File: src/rtl/cpc_rom_loader.sv
`default_nettype none
// ============================================================================
//  Module   : cpc_rom_loader
//  Purpose  : ROM-image download stage between the mist_io ioctl port and the
//             SDRAM write path of the CPC core. Each 16 KB image page is
//             mapped onto a fixed SDRAM page and model bank. Accepted bytes are
//             queued in a small FIFO so SDRAM writes drain at the memory's own
//             pace. The block also generates the core reset hold, per-page load
//             flags and a sticky overflow flag.
//
//  Ports    : clk_sys         system clock, all logic on posedge
//             reset           synchronous active-high reset
//             ioctl_download  download in progress (mist_io)
//             ioctl_index     download index, 0 = ROM image
//             ioctl_wr        one-cycle byte strobe
//             ioctl_addr      byte offset in the image
//             ioctl_dout      byte data
//             ioctl_wait      backpressure to mist_io (FIFO full)
//             mem_we          SDRAM write request, held until mem_ack
//             mem_addr        SDRAM byte address of the FIFO head
//             mem_bank        SDRAM bank (model select) of the FIFO head
//             mem_din         write data of the FIFO head
//             mem_ack         one-cycle pulse, head write accepted
//             boot_hold       holds the core in reset while loading/flushing
//             page_loaded     bit n set once a byte of image page n is queued
//             overflow        sticky, a byte addressed past page 7 was seen
//
//  Revision : 1.0  initial release
// ============================================================================
module cpc_rom_loader #(
    parameter int FIFO_DEPTH = 4
) (
    input  logic        clk_sys,
    input  logic        reset,
    input  logic        ioctl_download,
    input  logic [7:0]  ioctl_index,
    input  logic        ioctl_wr,
    input  logic [24:0] ioctl_addr,
    input  logic [7:0]  ioctl_dout,
    output logic        ioctl_wait,
    output logic        mem_we,
    output logic [22:0] mem_addr,
    output logic [1:0]  mem_bank,
    output logic [7:0]  mem_din,
    input  logic        mem_ack,
    output logic        boot_hold,
    output logic [7:0]  page_loaded,
    output logic        overflow
);

    // ------------------------------------------------------------------
    // Constants
    // ------------------------------------------------------------------
    localparam int c_ptr_w = (FIFO_DEPTH > 1) ? $clog2(FIFO_DEPTH) : 1;
    // One FIFO entry holds {bank, sdram address, data}
    localparam int c_ent_w = 2 + 23 + 8;
    localparam logic [c_ptr_w:0] c_depth = (c_ptr_w + 1)'(FIFO_DEPTH);

    typedef enum logic [1:0] {
        ST_IDLE  = 2'd0,
        ST_LOAD  = 2'd1,
        ST_FLUSH = 2'd2,
        ST_DONE  = 2'd3
    } state_t;

    // ------------------------------------------------------------------
    // Registers
    // ------------------------------------------------------------------
    logic [c_ent_w-1:0] fifo_q [FIFO_DEPTH];
    logic [c_ptr_w-1:0] wr_ptr_q;
    logic [c_ptr_w-1:0] rd_ptr_q;
    logic [c_ptr_w:0]   count_q;

    state_t             state_q;
    state_t             state_d;
    logic               boot_hold_q;
    logic [7:0]         page_loaded_q;
    logic [7:0]         page_loaded_d;
    logic               overflow_q;
    logic               overflow_d;

    // ------------------------------------------------------------------
    // Combinational decode of the incoming byte
    // ------------------------------------------------------------------
    logic [10:0]        w_page;
    logic               w_rom_dl;
    logic               w_strobe;
    logic               w_in_range;
    logic               w_full;
    logic               w_empty;
    logic               w_push;
    logic               w_pop;
    logic               w_start;
    logic [8:0]         w_base;
    logic [1:0]         w_bank;
    logic [c_ent_w-1:0] w_entry;

    always_comb begin
        w_page     = ioctl_addr[24:14];
        w_rom_dl   = ioctl_download && (ioctl_index == 8'd0);
        w_strobe   = ioctl_wr && w_rom_dl;
        w_in_range = (w_page[10:3] == 8'd0);
        w_full     = (count_q == c_depth);
        w_empty    = (count_q == '0);
        // A strobe while full is lost; mist_io is expected to honour ioctl_wait
        w_push     = w_strobe && w_in_range && !w_full;
        // An ack with nothing presented is ignored
        w_pop      = mem_ack && !w_empty;

        // Pages n and n+4 share an SDRAM page and differ only in bank;
        // page 3/7 is the MF2 ROM slot at the top of the bank.
        case (w_page[1:0])
            2'd0:    w_base = 9'h000;
            2'd1:    w_base = 9'h100;
            2'd2:    w_base = 9'h107;
            default: w_base = 9'h1FF;
        endcase
        w_bank  = {1'b0, w_page[2]};
        w_entry = {w_bank, w_base, ioctl_addr[13:0], ioctl_dout};
    end

    // ------------------------------------------------------------------
    // Write FIFO
    // ------------------------------------------------------------------
    always_ff @(posedge clk_sys) begin
        if (reset) begin
            for (int i = 0; i < FIFO_DEPTH; i++) begin
                fifo_q[i] <= '0;
            end
            wr_ptr_q <= '0;
            rd_ptr_q <= '0;
            count_q  <= '0;
        end else begin
            if (w_push) begin
                fifo_q[wr_ptr_q] <= w_entry;
                wr_ptr_q         <= wr_ptr_q + 1'b1;
            end
            if (w_pop) begin
                rd_ptr_q <= rd_ptr_q + 1'b1;
            end
            case ({w_push, w_pop})
                2'b10:   count_q <= count_q + 1'b1;
                2'b01:   count_q <= count_q - 1'b1;
                default: count_q <= count_q;
            endcase
        end
    end

    // ------------------------------------------------------------------
    // Load sequencer and status flags
    // ------------------------------------------------------------------
    always_comb begin
        state_d = state_q;
        case (state_q)
            ST_IDLE, ST_DONE: state_d = w_rom_dl ? ST_LOAD : ST_IDLE;
            ST_LOAD:          if (!ioctl_download) state_d = ST_FLUSH;
            ST_FLUSH:         if (w_empty) state_d = ST_DONE;
            default:          state_d = ST_IDLE;
        endcase

        w_start = (state_d == ST_LOAD) && (state_q != ST_LOAD);

        // Flags clear when a new ROM download starts; a byte arriving on that
        // same cycle belongs to the new download, so its set wins over the clear.
        page_loaded_d = w_start ? 8'd0 : page_loaded_q;
        if (w_push) begin
            page_loaded_d[w_page[2:0]] = 1'b1;
        end

        overflow_d = w_start ? 1'b0 : overflow_q;
        if (w_strobe && !w_in_range) begin
            overflow_d = 1'b1;
        end
    end

    always_ff @(posedge clk_sys) begin
        if (reset) begin
            state_q       <= ST_IDLE;
            boot_hold_q   <= 1'b0;
            page_loaded_q <= 8'd0;
            overflow_q    <= 1'b0;
        end else begin
            state_q       <= state_d;
            boot_hold_q   <= (state_d == ST_LOAD) || (state_d == ST_FLUSH);
            page_loaded_q <= page_loaded_d;
            overflow_q    <= overflow_d;
        end
    end

    // ------------------------------------------------------------------
    // Outputs (all derived directly from registers)
    // ------------------------------------------------------------------
    assign ioctl_wait                   = w_full;
    assign mem_we                       = !w_empty;
    assign {mem_bank, mem_addr, mem_din} = fifo_q[rd_ptr_q];
    assign boot_hold                    = boot_hold_q;
    assign page_loaded                  = page_loaded_q;
    assign overflow                     = overflow_q;

endmodule

`default_nettype wire
File: config.mk
export PLATFORM = asap7
export DESIGN_NAME = cpc_rom_loader
export DESIGN_NICKNAME = d
export VERILOG_FILES = /design/src/rtl/cpc_rom_loader.sv
export SDC_FILE = /design/constraint.sdc
export NUM_CORES = 1
export LEC_CHECK = 0
export BUFFER_PORTS_ARGS = -buffer_cell BUFx2_ASAP7_75t_R
export CORE_MARGIN = 1
export CORE_UTILIZATION = 40
export CORNER = TC
export CTS_CLUSTER_SIZE = 25
export DETAILED_ROUTE_END_ITERATION = 8
export GPL_ROUTABILITY_DRIVEN = 0
export PLACE_DENSITY = 0.71
export SYNTH_ARGS = -nofsm -noshare
export SYNTH_HDL_FRONTEND = slang
export SYNTH_SLANG_ARGS = --single-unit
File: constraint.sdc
# times in ps, capacitances in fF
create_clock -name clk_sys -period 750 [get_ports clk_sys]
set_clock_uncertainty 20 [all_clocks]
set_input_delay 150 -clock clk_sys [delete_from_list [all_inputs] [get_ports clk_sys]]
set_output_delay 150 -clock clk_sys [all_outputs]
set_load 1 [all_outputs]
==> results of run 1 <==
[cells in the final DEF, fill, tap and decap left out, types with 3 or more instances in the layout]
master and count:
AND2x2 34, AND3x1 108, AND3x4 3, AO21x1 79, AO21x2 80, AO32x1 8
BUFx10 19, BUFx2 90, BUFx24 3, BUFx4f 4, DFFHQNx1 124, INVx1 124
INVx3 4, NAND2x1 30, NOR2x1 31, OA211x2 29, OA21x2 6, OR4x1 3
OR5x1 8, XNOR2x2 4
[critical path: stages (launching register included)]
cell and delay, ps:
DFFHQNx1 50, BUFx3 49, INVx1 91, OA211x2 81, AO21x1 34, BUFx2 26
[area by class of cell]
class	instances	area (µm²)	area share, %
timing repair buffer	92	6.81	6.79
multi-input combinational	437	42.0	41.9
sequential	125	36.5	36.4
clock inverter	4	0.321	0.320
tap	110	3.21	3.20
tie	1	0.0437	0.0436
inverter	125	5.50	5.48
clock buffer	28	5.83	5.82
[state kept, by name (all words and copies together), names as in the netlist, named ones only]
register,flops
rd_ptr_q,2
fifo_q,104
count_q,3
wr_ptr_q,2
state_q,2
overflow,1
page_loaded,8
boot_hold,1
[per-layer routing]
metal	GRT usage, %	vias to the layer above	wire length, µm	part of all wire, %
M6	0	0	0	0
M4	2.66	60	163	9.1
M1	-	2574	-	-
M5	2.48	0	55	3.1
M7	0	-	0	0
M3	13.1	336	808	45
M2	17.8	3437	759	42
[power breakdown]
part,switching (mW),total (mW),internal [mW]
Combinational,0.0157,0.0268,0.0110
Sequential,0.00209,0.203,0.200
Clock,0.0832,0.246,0.163
Total,0.101,0.475,0.374
[how the worst max path moves through the flow]
stage / depth (start not counted) / endpoint / startpoint
floorplan: 8 / fifo_q[0][30]$_SDFFCE_PN0P_ / ioctl_index[3]
global placement: 6 / fifo_q[2][7]$_SDFFCE_PN0P_ / ioctl_index[3]
detailed placement: 6 / fifo_q[2][4]$_SDFFCE_PN0P_ / ioctl_index[3]
CTS: 5 / mem_addr[19] / register
global route: 5 / mem_addr[18] / register
finish: 5 / mem_addr[20] / register
[per-stage QoR]
step / instance area (µm²) / cells / hold slack (ps)
after global routing: 100 / 922 / 45.9
after floorplan: 91.6 / 753 / 45.9
after detailed placement: 94.1 / 890 / 43.7
final: 100 / 922 / 43.4
after CTS: 100 / 922 / 43.7
after global placement: 94.1 / 890 / 43.2
[kinds of logic after synthesis]
group                     after synthesis  synth area share (%)
AOI/OAI and AO/OA                     207                  22.6
other                                   1                0.0478
xor gates and xnor gates                6                  1.05
DFF                                   125                  39.8
and+or+nand+nor                       224                  22.3
buffers and inverters                 190                  14.2
==> summary.md, run 1 <==
| Metric | Value |
|---|---|
| Largest fanout on the critical path | `27` |
| Reg-to-reg critical path endpoint | `fifo_q[2][6]$_SDFFCE_PN0P_` |
| Root Driver | `BUFx4` |
| Antenna cells | `0` |
| Hold EP | `page_loaded[6]$_SDFF_PP0_` |
| Worst reg2reg path startpoint | `count_q[0]$_SDFFE_PP0P_` |
| Crit Path Category | `reg2out` |
| # H-tree levels | `4` |
| Synth top area cells | `DFFHQNx1 40%, AND3x1 10%, AO21x2 8.9%, AO21x1 7.5%, INVx1 6.0%` |
| Num ports | `91` |
| Hold Path Depth | `2` |
| Period utilization | `78.4%` |
| Die H | `17.1 µm` |
| Yosys reg bits | `125` |
| Slew Limit Fails | `0` |
| Chip width | `17.1 µm` |
| Leakage | `106 nW` |
| CP Launch Type | `register` |
| # hold bufs at CTS | `0` |
| RSZ-0062 raised after global routing | `no` |
| Hpwl dp | `1.04 mm` |
| Core ar. | `224 µm²` |
| # setup viols final | `0` |
| Yosys Warn Count | `1` |
| VDD IR-drop max | `1520 µV` |
| Share of layout cells above drive strength 1 | `35.1%` |
| Total wire length | `1.79 mm` |
| Nets@finish | `845` |
| Buffers added on ports | `89` |
| Register-to-register setup slack | `341 ps` |
| Mapped cell area | `91.6 µm²` |
| Number of CTS-inserted buffers | `17` |
| DRC violations left | `0` |
| Synth top area share | `39.8%` |
| Worst slack at placement | `188 ps` |
| Data arrival time of the critical path | `418 ps` |
| Setup ws final | `162 ps` |
| Synth unique cells | `30` |
| Grt ovf | `0` |
| Sequential fraction of the synthesis area | `39.8%` |
| Min-Delay Path Class | `reg2reg` |
| Most used DFF post-synth | `DFFHQNx1` |
| Routed vias | `6407` |
| First-pass GRT wire length | `2.80 mm` |
| Postcts setup bufs | `0` |
| Final Total Pwr | `0.475 mW` |
| GRT Resource Usage Total | `7.32%` |
| Slew of the pin with the lowest slew margin | `304 ps` |
| Reg2reg path depth | `5` |
| First DRT Iteration DRCs | `213` |
| Initial Utilization | `40.9%` |
| Fillers | `1138` |
| Final TNS setup | `0 ps` |
| Die area | `293 µm²` |
| Ys async rst share | `0%` |
| List of most frequent post-synthesis cells | `125 x DFFHQNx1, 125 x INVx1, 108 x AND3x1` |
| Avg Vias per Cell | `6.95` |
| Clk Latency, worst-skew pair | `83 ps` |
| Max cap viols | `0` |
| Syn_nets | `799` |
| Routed length per placed instance | `1.94 µm` |
| Setup crit end kind | `output port` |
| Final hold violations | `0` |
| Area Growth Syn to Fin | `9.44%` |
| CP required | `580 ps` |
| Post-synthesis cell count | `753` |
| Status | `finished, final reports clean` |
| Relative slew slack | `4.87%` |
| # rows | `55` |
| Reg clk slew, reported paths | `15 ps` |
| Clock Path Buffers | `2` |
| F_max | `1700 MHz` |
| Hold Path Origin | `page_loaded[6]$_SDFF_PP0_` |
| Util after Layout | `44.8%` |
| PD cells | `4740 nW/µm²` |
| DRT antenna net count | `0` |
| Final min period | `588 ps` |
| TritonCTS clock tree | `done` |
| Pin count of the biggest net entering global routing | `105` |
| Syn avg cell area | `0.122 µm²` |
| DRT Pass-1 Iters | `4` |
| Clk sinks | `125` |
| Number of global-route vias before repair | `5801` |
| Cell taking the most area after synthesis | `DFFHQNx1` |
| Post-cts resize count | `0` |
(Power assumes the default switching activity.)
==> run 2, diff against run 1 <==
--- a/config.mk
+++ b/config.mk
@@ -5,6 +5,7 @@
 export SDC_FILE = /design/constraint.sdc
 export NUM_CORES = 1
 export LEC_CHECK = 0
+export ABC_AREA = 1
 export BUFFER_PORTS_ARGS = -buffer_cell BUFx2_ASAP7_75t_R
 export CORE_MARGIN = 1
 export CORE_UTILIZATION = 40
@@ -12,7 +13,7 @@
 export CTS_CLUSTER_SIZE = 25
 export DETAILED_ROUTE_END_ITERATION = 8
 export GPL_ROUTABILITY_DRIVEN = 0
-export PLACE_DENSITY = 0.71
+export PLACE_DENSITY = 0.74
 export SYNTH_ARGS = -nofsm -noshare
 export SYNTH_HDL_FRONTEND = slang
 export SYNTH_SLANG_ARGS = --single-unit
==> constraint.sdc (replaced) <==
# times in ps, capacitances in fF
create_clock -name clk_sys -period 480 [get_ports clk_sys]
set_clock_uncertainty 20 [all_clocks]
set_input_delay 96 -clock clk_sys [delete_from_list [all_inputs] [get_ports clk_sys]]
set_output_delay 96 -clock clk_sys [all_outputs]
set_load 1 [all_outputs]
==> run 2 against run 1 <==
Net effect:
- synthesized cell count is 20% lower
- first-iteration DRC count is 34% lower
- via count is 9.4% lower
- total power is 63% higher
- utilization is 2.5 points higher
- largest power group unchanged
- highest routed layer unchanged
==> summary.md, run 2 <==
| Metric | Value |
|---|---|
| Status | `finished, final reports clean (unchanged)` |
| CP Launch Type | `register (unchanged)` |
| Max cap viols | `0 (unchanged)` |
| Number of CTS-inserted buffers | `17 (unchanged)` |
| Most frequent cells in the layout | `124 x DFFHQNx1, 107 x AO21x1, 96 x OAI22x1 (was 124 x INVx1, 124 x DFFHQNx1, 108 x AND3x1)` |
| Most common cell after layout, fill and taps aside | `DFFHQNx1` |
| Synth unique cells | `31 (was 30)` |
| DRT antenna net count | `0 (unchanged)` |
| List of most frequent post-synthesis cells | `125 x DFFHQNx1, 107 x AO21x1, 96 x OAI22x1 (was 125 x DFFHQNx1, 125 x INVx1, 108 x AND3x1)` |
| Total wire length | `1.74 mm (was 1.79 mm)` |
| Setup crit end kind | `output port (unchanged)` |
| Slew of the pin with the lowest slew margin | `205 ps (was 304 ps)` |
| DRT Pass-1 Iters | `4 (unchanged)` |
| F_max | `2200 MHz` |
| Area Growth Syn to Fin | `15.8% (was 9.44%)` |
| Fillers | `982 (was 1138)` |
| Post-synthesis cell count | `605 (was 753)` |
| Syn_nets | `651 (was 799)` |
| # rows | `53 (was 55)` |
| Syn avg cell area | `0.140 µm² (was 0.122 µm²)` |
| Setup ws final | `25.4 ps (was 162 ps)` |
| Num ports | `91 (unchanged)` |
| TritonCTS clock tree | `done (unchanged)` |
| Reg clk slew, reported paths | `16 ps (was 15 ps)` |
| GRT Resource Usage Total | `7.85% (was 7.32%)` |
| Slew Limit Fails | `0 (unchanged)` |
| Grt ovf | `0 (unchanged)` |
| Clock power frac | `56.5% (was 51.7%)` |
| Post-cts resize count | `0 (unchanged)` |
| Worst slack at placement | `60.0 ps (was 188 ps)` |
| Share of layout cells above drive strength 1 | `23.2% (was 35.1%)` |
| Avg Vias per Cell | `7.30 (was 6.95)` |
| Largest family of logic cells by synthesized area | `compound AO/OA/AOI/OAI gates (unchanged)` |
| Clk Latency, worst-skew pair | `84 ps (was 83 ps)` |
| Buffers added on ports | `89 (unchanged)` |
| P_sw | `0.157 mW (was 0.101 mW)` |
| RSZ-0062 raised after global routing | `no (unchanged)` |
| Number of global-route vias before repair | `5726 (was 5801)` |
| Compound-Gate Fraction of Synth Area | `31.9% (was 22.6%)` |
| Simple-Gate Fraction of Synth Area | `17.7% (was 22.3%)` |
| First DRT Iteration DRCs | `140 (was 213)` |
| Nets@finish | `722 (was 845)` |
| CP required | `364 ps (was 580 ps)` |
| Postcts setup bufs | `0 (unchanged)` |
| # hold bufs at CTS | `0 (unchanged)` |
| Synth top area cells | `DFFHQNx1 43%, OAI22x1 17%, AO21x1 11%, NAND2x1 8.9%, BUFx2 2.9% (was DFFHQNx1 40%, AND3x1 10%, AO21x2 8.9%, AO21x1 7.5%, INVx1 6.0%)` |
| Largest register FFs | `104 (unchanged)` |
| Core ar. | `207 µm² (was 224 µm²)` |
| Final hold violations | `0 (unchanged)` |
| Largest fanout on the critical path | `26 (was 27)` |
| Most used DFF post-synth | `DFFHQNx1 (unchanged)` |
| Proportion of power drawn by combinational gates | `3.5% (was 5.6%)` |
| Die H | `16.5 µm (was 17.1 µm)` |
| Reg with most FFs | `fifo_q (unchanged)` |
| Clk sinks | `125 (unchanged)` |
| Antenna cells | `0 (unchanged)` |
| VDD IR-drop max | `3460 µV (was 1520 µV)` |
| Yosys reg bits | `125 (unchanged)` |
| Mapped cell area | `84.6 µm² (was 91.6 µm²)` |
| Chip width | `16.5 µm (was 17.1 µm)` |
| Synth top area share | `43.1% (was 39.8%)` |
| Period utilization | `94.7%` |
| Final min period | `455 ps` |
| Sequential fraction of the synthesis area | `43.1% (was 39.8%)` |
| Die area | `274 µm² (was 293 µm²)` |
| # H-tree levels | `4 (unchanged)` |
| Top-count cell post-synth | `DFFHQNx1` |
| Yosys Warn Count | `1 (unchanged)` |
| DRC violations left | `0 (unchanged)` |
| Routed vias | `5807 (was 6407)` |
| PD cells | `7910 nW/µm² (was 4740 nW/µm²)` |
| Hpwl dp | `1.15 mm (was 1.04 mm)` |
| XOR/XNOR share of the synthesized area | `0.379% (was 1.05%)` |
| Routed length per placed instance | `2.19 µm (was 1.94 µm)` |
| Leakage | `90.0 nW (was 106 nW)` |
| Data arrival time of the critical path | `339 ps (was 418 ps)` |
| Relative slew slack | `36.0% (was 4.87%)` |
| Switching portion of total power | `20.3% (was 21.3%)` |
| Post-synthesis adder-cell area fraction | `0% (unchanged)` |
| Pin count of the biggest net entering global routing | `53 (was 105)` |
| Crit Path Category | `reg2out (unchanged)` |
| First-pass GRT wire length | `2.80 mm (about the same)` |
| Ys async rst share | `0% (unchanged)` |
| Internal power | `0.618 mW (was 0.374 mW)` |
| Clock Path Buffers | `2 (unchanged)` |
| Min-Delay Path Class | `in2reg (was reg2reg)` |
| Sequential share of power | `40.0% (was 42.6%)` |
| Cell taking the most area after synthesis | `DFFHQNx1 (unchanged)` |
| # setup viols final | `0 (unchanged)` |
| Initial Utilization | `40.9% (about the same)` |
| Final TNS setup | `0 ps (unchanged)` |
| Root Driver | `BUFx4 (unchanged)` |
run 2: cell count changes after synthesis, sizes merged, moves of 7 or more:
cell,previous run,this run
NAND2,30,90
AND2,34,6
AND3,111,3
OAI22,0,96
OR5,8,0
BUF,65,44
INV,125,41
AO21,159,107
OR2,1,8
OA211,29,2
AOI21,1,10
AO32,8,1
OAI21,2,18
run 2: power by group through the flow:
stage / registers [mW] / clock network, mW / logic [mW]
after floorplan: 0.319 / 0 / 0.0163
after global placement: 0.319 / 0 / 0.0268
after detailed placement: 0.319 / 0 / 0.0272
after CTS: 0.310 / 0.440 / 0.0273
after global routing: 0.309 / 0.451 / 0.0285
final: 0.310 / 0.438 / 0.0272
run 2: final cells by class:
type                       count  area, µm²  share of cell area, %
tap                          106       3.09                   3.15
sequential                   125       36.5                   37.2
multi-input combinational    394       42.3                   43.1
tie                            1     0.0437                 0.0446
inverter                      41       1.91                   1.95
clock inverter                 5      0.467                  0.476
clock buffer                  27       6.63                   6.77
timing repair buffer          96       7.10                   7.25
run 2: worst paths after layout:
check / to / startpoint / slack, ps / depth (start not counted)
max: mem_addr[17] / register / 25 / 5
min: fifo_q[3][10]$_DFFE_PP_ / ioctl_addr[2] / 18 / 3
max reg2reg: fifo_q[3][30]$_DFFE_PP_ / count_q[2]$_SDFFE_PP0P_ / 95 / 10
min reg2reg: fifo_q[1][7]$_SDFFCE_PN0P_ / fifo_q[1][7]$_SDFFCE_PN0P_ / 30 / 1
run 2: stage by stage:
stage | utilization, % | hold WS [ps] | std cells | power, mW | instance area, µm²
floorplan | - | 29.0 | 605 | 0.336 | 84.6
global placement | 43.9 | 29.9 | 763 | 0.346 | 90.9
detailed placement | 43.9 | 31.0 | 763 | 0.347 | 90.9
CTS | 47.3 | 16.2 | 795 | 0.777 | 98.0
global route | 47.3 | 12.4 | 795 | 0.788 | 98.0
finish | 47.3 | 17.6 | 795 | 0.775 | 98.0
run 2: routing by layer:
layer,up-vias,GRT usage [%],wire [µm]
M1,2248,-,-
M2,3153,17.5,679
M3,339,15.4,838
M4,67,3.42,175
M5,0,2.05,51
M6,0,0,0
M7,-,0,0
run 2: critical path, cell delays in order, from the launching register on:
cell and delay [ps]:
DFFHQNx1 56, INVx1 79, AO21x1 44, AO21x1 24, NAND2x1 24, BUFx2 26
run 2: cells by family (layout without fill, tap and decap cells):
kind of cell              after synthesis  count (layout)
buffers and inverters                  85             169
AOI/OAI and AO/OA                     234             234
xor gates and xnor gates                2               2
DFF                                   125             125
and+or+nand+nor                       158             158
other                                   1               1
==> run 3, diff against run 2 <==
--- a/config.mk
+++ b/config.mk
@@ -10,7 +10,6 @@
 export CORE_MARGIN = 1
 export CORE_UTILIZATION = 40
 export CORNER = TC
-export CTS_CLUSTER_SIZE = 25
 export DETAILED_ROUTE_END_ITERATION = 8
 export GPL_ROUTABILITY_DRIVEN = 0
 export PLACE_DENSITY = 0.74
--- a/constraint.sdc
+++ b/constraint.sdc
@@ -3,4 +3,4 @@
 set_clock_uncertainty 20 [all_clocks]
 set_input_delay 96 -clock clk_sys [delete_from_list [all_inputs] [get_ports clk_sys]]
 set_output_delay 96 -clock clk_sys [all_outputs]
-set_load 1 [all_outputs]
+set_load 10 [all_outputs]
==> run 3 against run 2 <==
Net effect:
- clock power about the same
- total power about the same
- highest routed layer unchanged
- via count unchanged
- critical endpoint unchanged
- die area unchanged
==> summary.md, run 3 (synthesis gave the netlist of run 2 again) <==
| Metric | Value |
|---|---|
| Setup crit end kind | `output port (unchanged)` |
| First DRT Iteration DRCs | `140 (unchanged)` |
| Cell repeated most along the worst path | `AO21x1 (unchanged)` |
| Reg clk slew, reported paths | `16 ps (about the same)` |
| Final TNS setup | `0 ps (unchanged)` |
| DRT antenna net count | `0 (unchanged)` |
| Clock Path Buffers | `2 (unchanged)` |
| Final Cell Area | `98.0 µm² (about the same)` |
| # H-tree levels | `4 (unchanged)` |
| Clk Latency, worst-skew pair | `84 ps (about the same)` |
| RSZ-0062 raised after global routing | `no (unchanged)` |
| Min-Delay Path Class | `in2reg (unchanged)` |
| Buffers added on ports | `89 (unchanged)` |
| DRC violations left | `0 (unchanged)` |
| Worst slack at placement | `60.0 ps (unchanged)` |
| Reg with most FFs | `fifo_q (unchanged)` |
| Final hold violations | `0 (unchanged)` |
| Worst reg2reg path startpoint | `count_q[2]$_SDFFE_PP0P_ (unchanged)` |
| Num ports | `91 (unchanged)` |
| Routed M3 length | `838 µm (unchanged)` |
| Antenna cells | `0 (unchanged)` |
| Routed vias | `5807 (unchanged)` |
| Critical Path Max Stage Delay | `64 ps (was 79 ps)` |
| Reg-to-reg critical path endpoint | `fifo_q[3][30]$_DFFE_PP_ (unchanged)` |
| Period utilization | `95.8% (was 94.7%)` |
| Largest register FFs | `104 (unchanged)` |
| Total wire length | `1.74 mm (unchanged)` |
| Die area | `274 µm² (unchanged)` |
| Hold Path Origin | `ioctl_addr[2] (unchanged)` |
| Avg Vias per Cell | `7.30 (unchanged)` |
| Postcts setup bufs | `0 (unchanged)` |
| Final min period | `460 ps (was 455 ps)` |
| Slew Limit Fails | `0 (unchanged)` |
| Clk sinks | `125 (unchanged)` |
| Die H | `16.5 µm (unchanged)` |
| Data arrival time of the critical path | `344 ps (was 339 ps)` |
| Routed length per placed instance | `2.19 µm (unchanged)` |
| Initial Utilization | `40.9% (unchanged)` |
| Core ar. | `207 µm² (unchanged)` |
| Pin count of the biggest net entering global routing | `53 (unchanged)` |
| Setup ws final | `20.3 ps (was 25.4 ps)` |
| First-pass GRT wire length | `2.80 mm (unchanged)` |
| Register-to-register setup slack | `95 ps (about the same)` |
| # rows | `53 (unchanged)` |
| Nets@finish | `722 (unchanged)` |
| Leakage | `90.1 nW (was 90.0 nW)` |
| F_max | `2180 MHz (was 2200 MHz)` |
| Relative slew slack | `44.6% (was 36.0%)` |
| Hold EP | `fifo_q[3][10]$_DFFE_PP_ (unchanged)` |
| TritonCTS clock tree | `done (unchanged)` |
| Slowest cell on the critical path | `DFFHQNx2 (was INVx1)` |
| Grt ovf | `0 (unchanged)` |
| DRT Pass-1 Iters | `4 (unchanged)` |
| Hold Path Depth | `3 (unchanged)` |
| Largest fanout on the critical path | `52 (was 26)` |
| Crit Path Category | `reg2out (unchanged)` |
| Chip width | `16.5 µm (unchanged)` |
| PD cells | `7910 nW/µm² (about the same)` |
| Final Total Pwr | `0.776 mW (was 0.775 mW)` |
| CP required | `364 ps (about the same)` |
| CP Launch Type | `register (unchanged)` |
| M4 WL post-DR | `175 µm (unchanged)` |
| Most frequent cells in the layout | `124 x DFFHQNx1, 107 x AO21x1, 96 x OAI22x1 (unchanged)` |
| Placed cell area | `90.9 µm² (unchanged)` |
| GRT Resource Usage Total | `7.85% (unchanged)` |
| Share of layout cells above drive strength 1 | `23.4% (was 23.2%)` |
| Status | `finished, final reports clean (unchanged)` |
| M2 wire length | `679 µm (unchanged)` |
| VDD IR-drop max | `3460 µV (about the same)` |
| Reg2reg path depth | `10 (unchanged)` |
| Hpwl dp | `1.15 mm (unchanged)` |
| # setup viols final | `0 (unchanged)` |
| Area Growth Syn to Fin | `15.8% (about the same)` |
| Slew of the pin with the lowest slew margin | `177 ps (was 205 ps)` |
| Root Driver | `BUFx4 (unchanged)` |
| Number of global-route vias before repair | `5726 (unchanged)` |
| Crit-path cells | `BUFx3, AO21x1, AO21x1, NAND2x1, BUFx2 (was INVx1, AO21x1, AO21x1, NAND2x1, BUFx2)` |
| Most common cell after layout, fill and taps aside | `DFFHQNx1 (unchanged)` |
| Max cap viols | `0 (unchanged)` |
| Number of CTS-inserted buffers | `17 (unchanged)` |
run 3: area by class of cell:
type	instances	area, µm²
sequential	125	36.5
tie	1	0.0437
multi-input combinational	394	42.3
inverter	41	1.94
timing repair buffer	96	7.10
clock inverter	5	0.467
tap	106	3.09
clock buffer	27	6.63
fill	980	109
run 3: worst max-delay path: cells and delay by family, from the launching register on:
kind,cells,cell delay (ps)
buf+inv,2,105
flops,1,64
compound gates,2,62
simple gates,1,24
run 3: how the worst max path moves through the flow:
stage / startpoint / end / slack [ps] / depth (start not counted)
final: register / mem_addr[17] / 20 / 5
after global routing: register / mem_addr[21] / 6 / 5
after CTS: register / mem_addr[17] / 2 / 5
after detailed placement: ioctl_download / fifo_q[3][30]$_DFFE_PP_ / 60 / 10
after global placement: ioctl_download / fifo_q[3][30]$_DFFE_PP_ / 63 / 10
after floorplan: register / mem_addr[18] / 66 / 7
run 3: power breakdown:
group          leakage (nW)  internal, mW  switching (mW)  total (mW)
Combinational          51.9       0.00784          0.0200      0.0279
Sequential             27.4         0.310       0.0000166       0.310
Clock                  10.8         0.300           0.138       0.438
Total                  90.1         0.618           0.158       0.776
run 3: metal layers:
metal,part of all wire (%),up-vias,GRT usage (%)
M7,0,-,0
M6,0,0,0
M5,2.9,0,2.05
M4,10,67,3.42
M3,48,339,15.4
M2,39,3153,17.5
M1,-,2248,-
run 3: what timing repair did:
action	4_1_cts	5_1_grt
endpoints found under the setup margin	0	11
hold buffers	0	0
resized for setup	0	2
run 3: stage by stage:
step | util [%] | cells | hold slack, ps
after global routing | 47.3 | 795 | 12.4
final | 47.3 | 795 | 17.6
after CTS | 47.3 | 795 | 16.2
after detailed placement | 43.9 | 763 | 31.0
after global placement | 43.9 | 763 | 29.9
after floorplan | - | 605 | 29.0
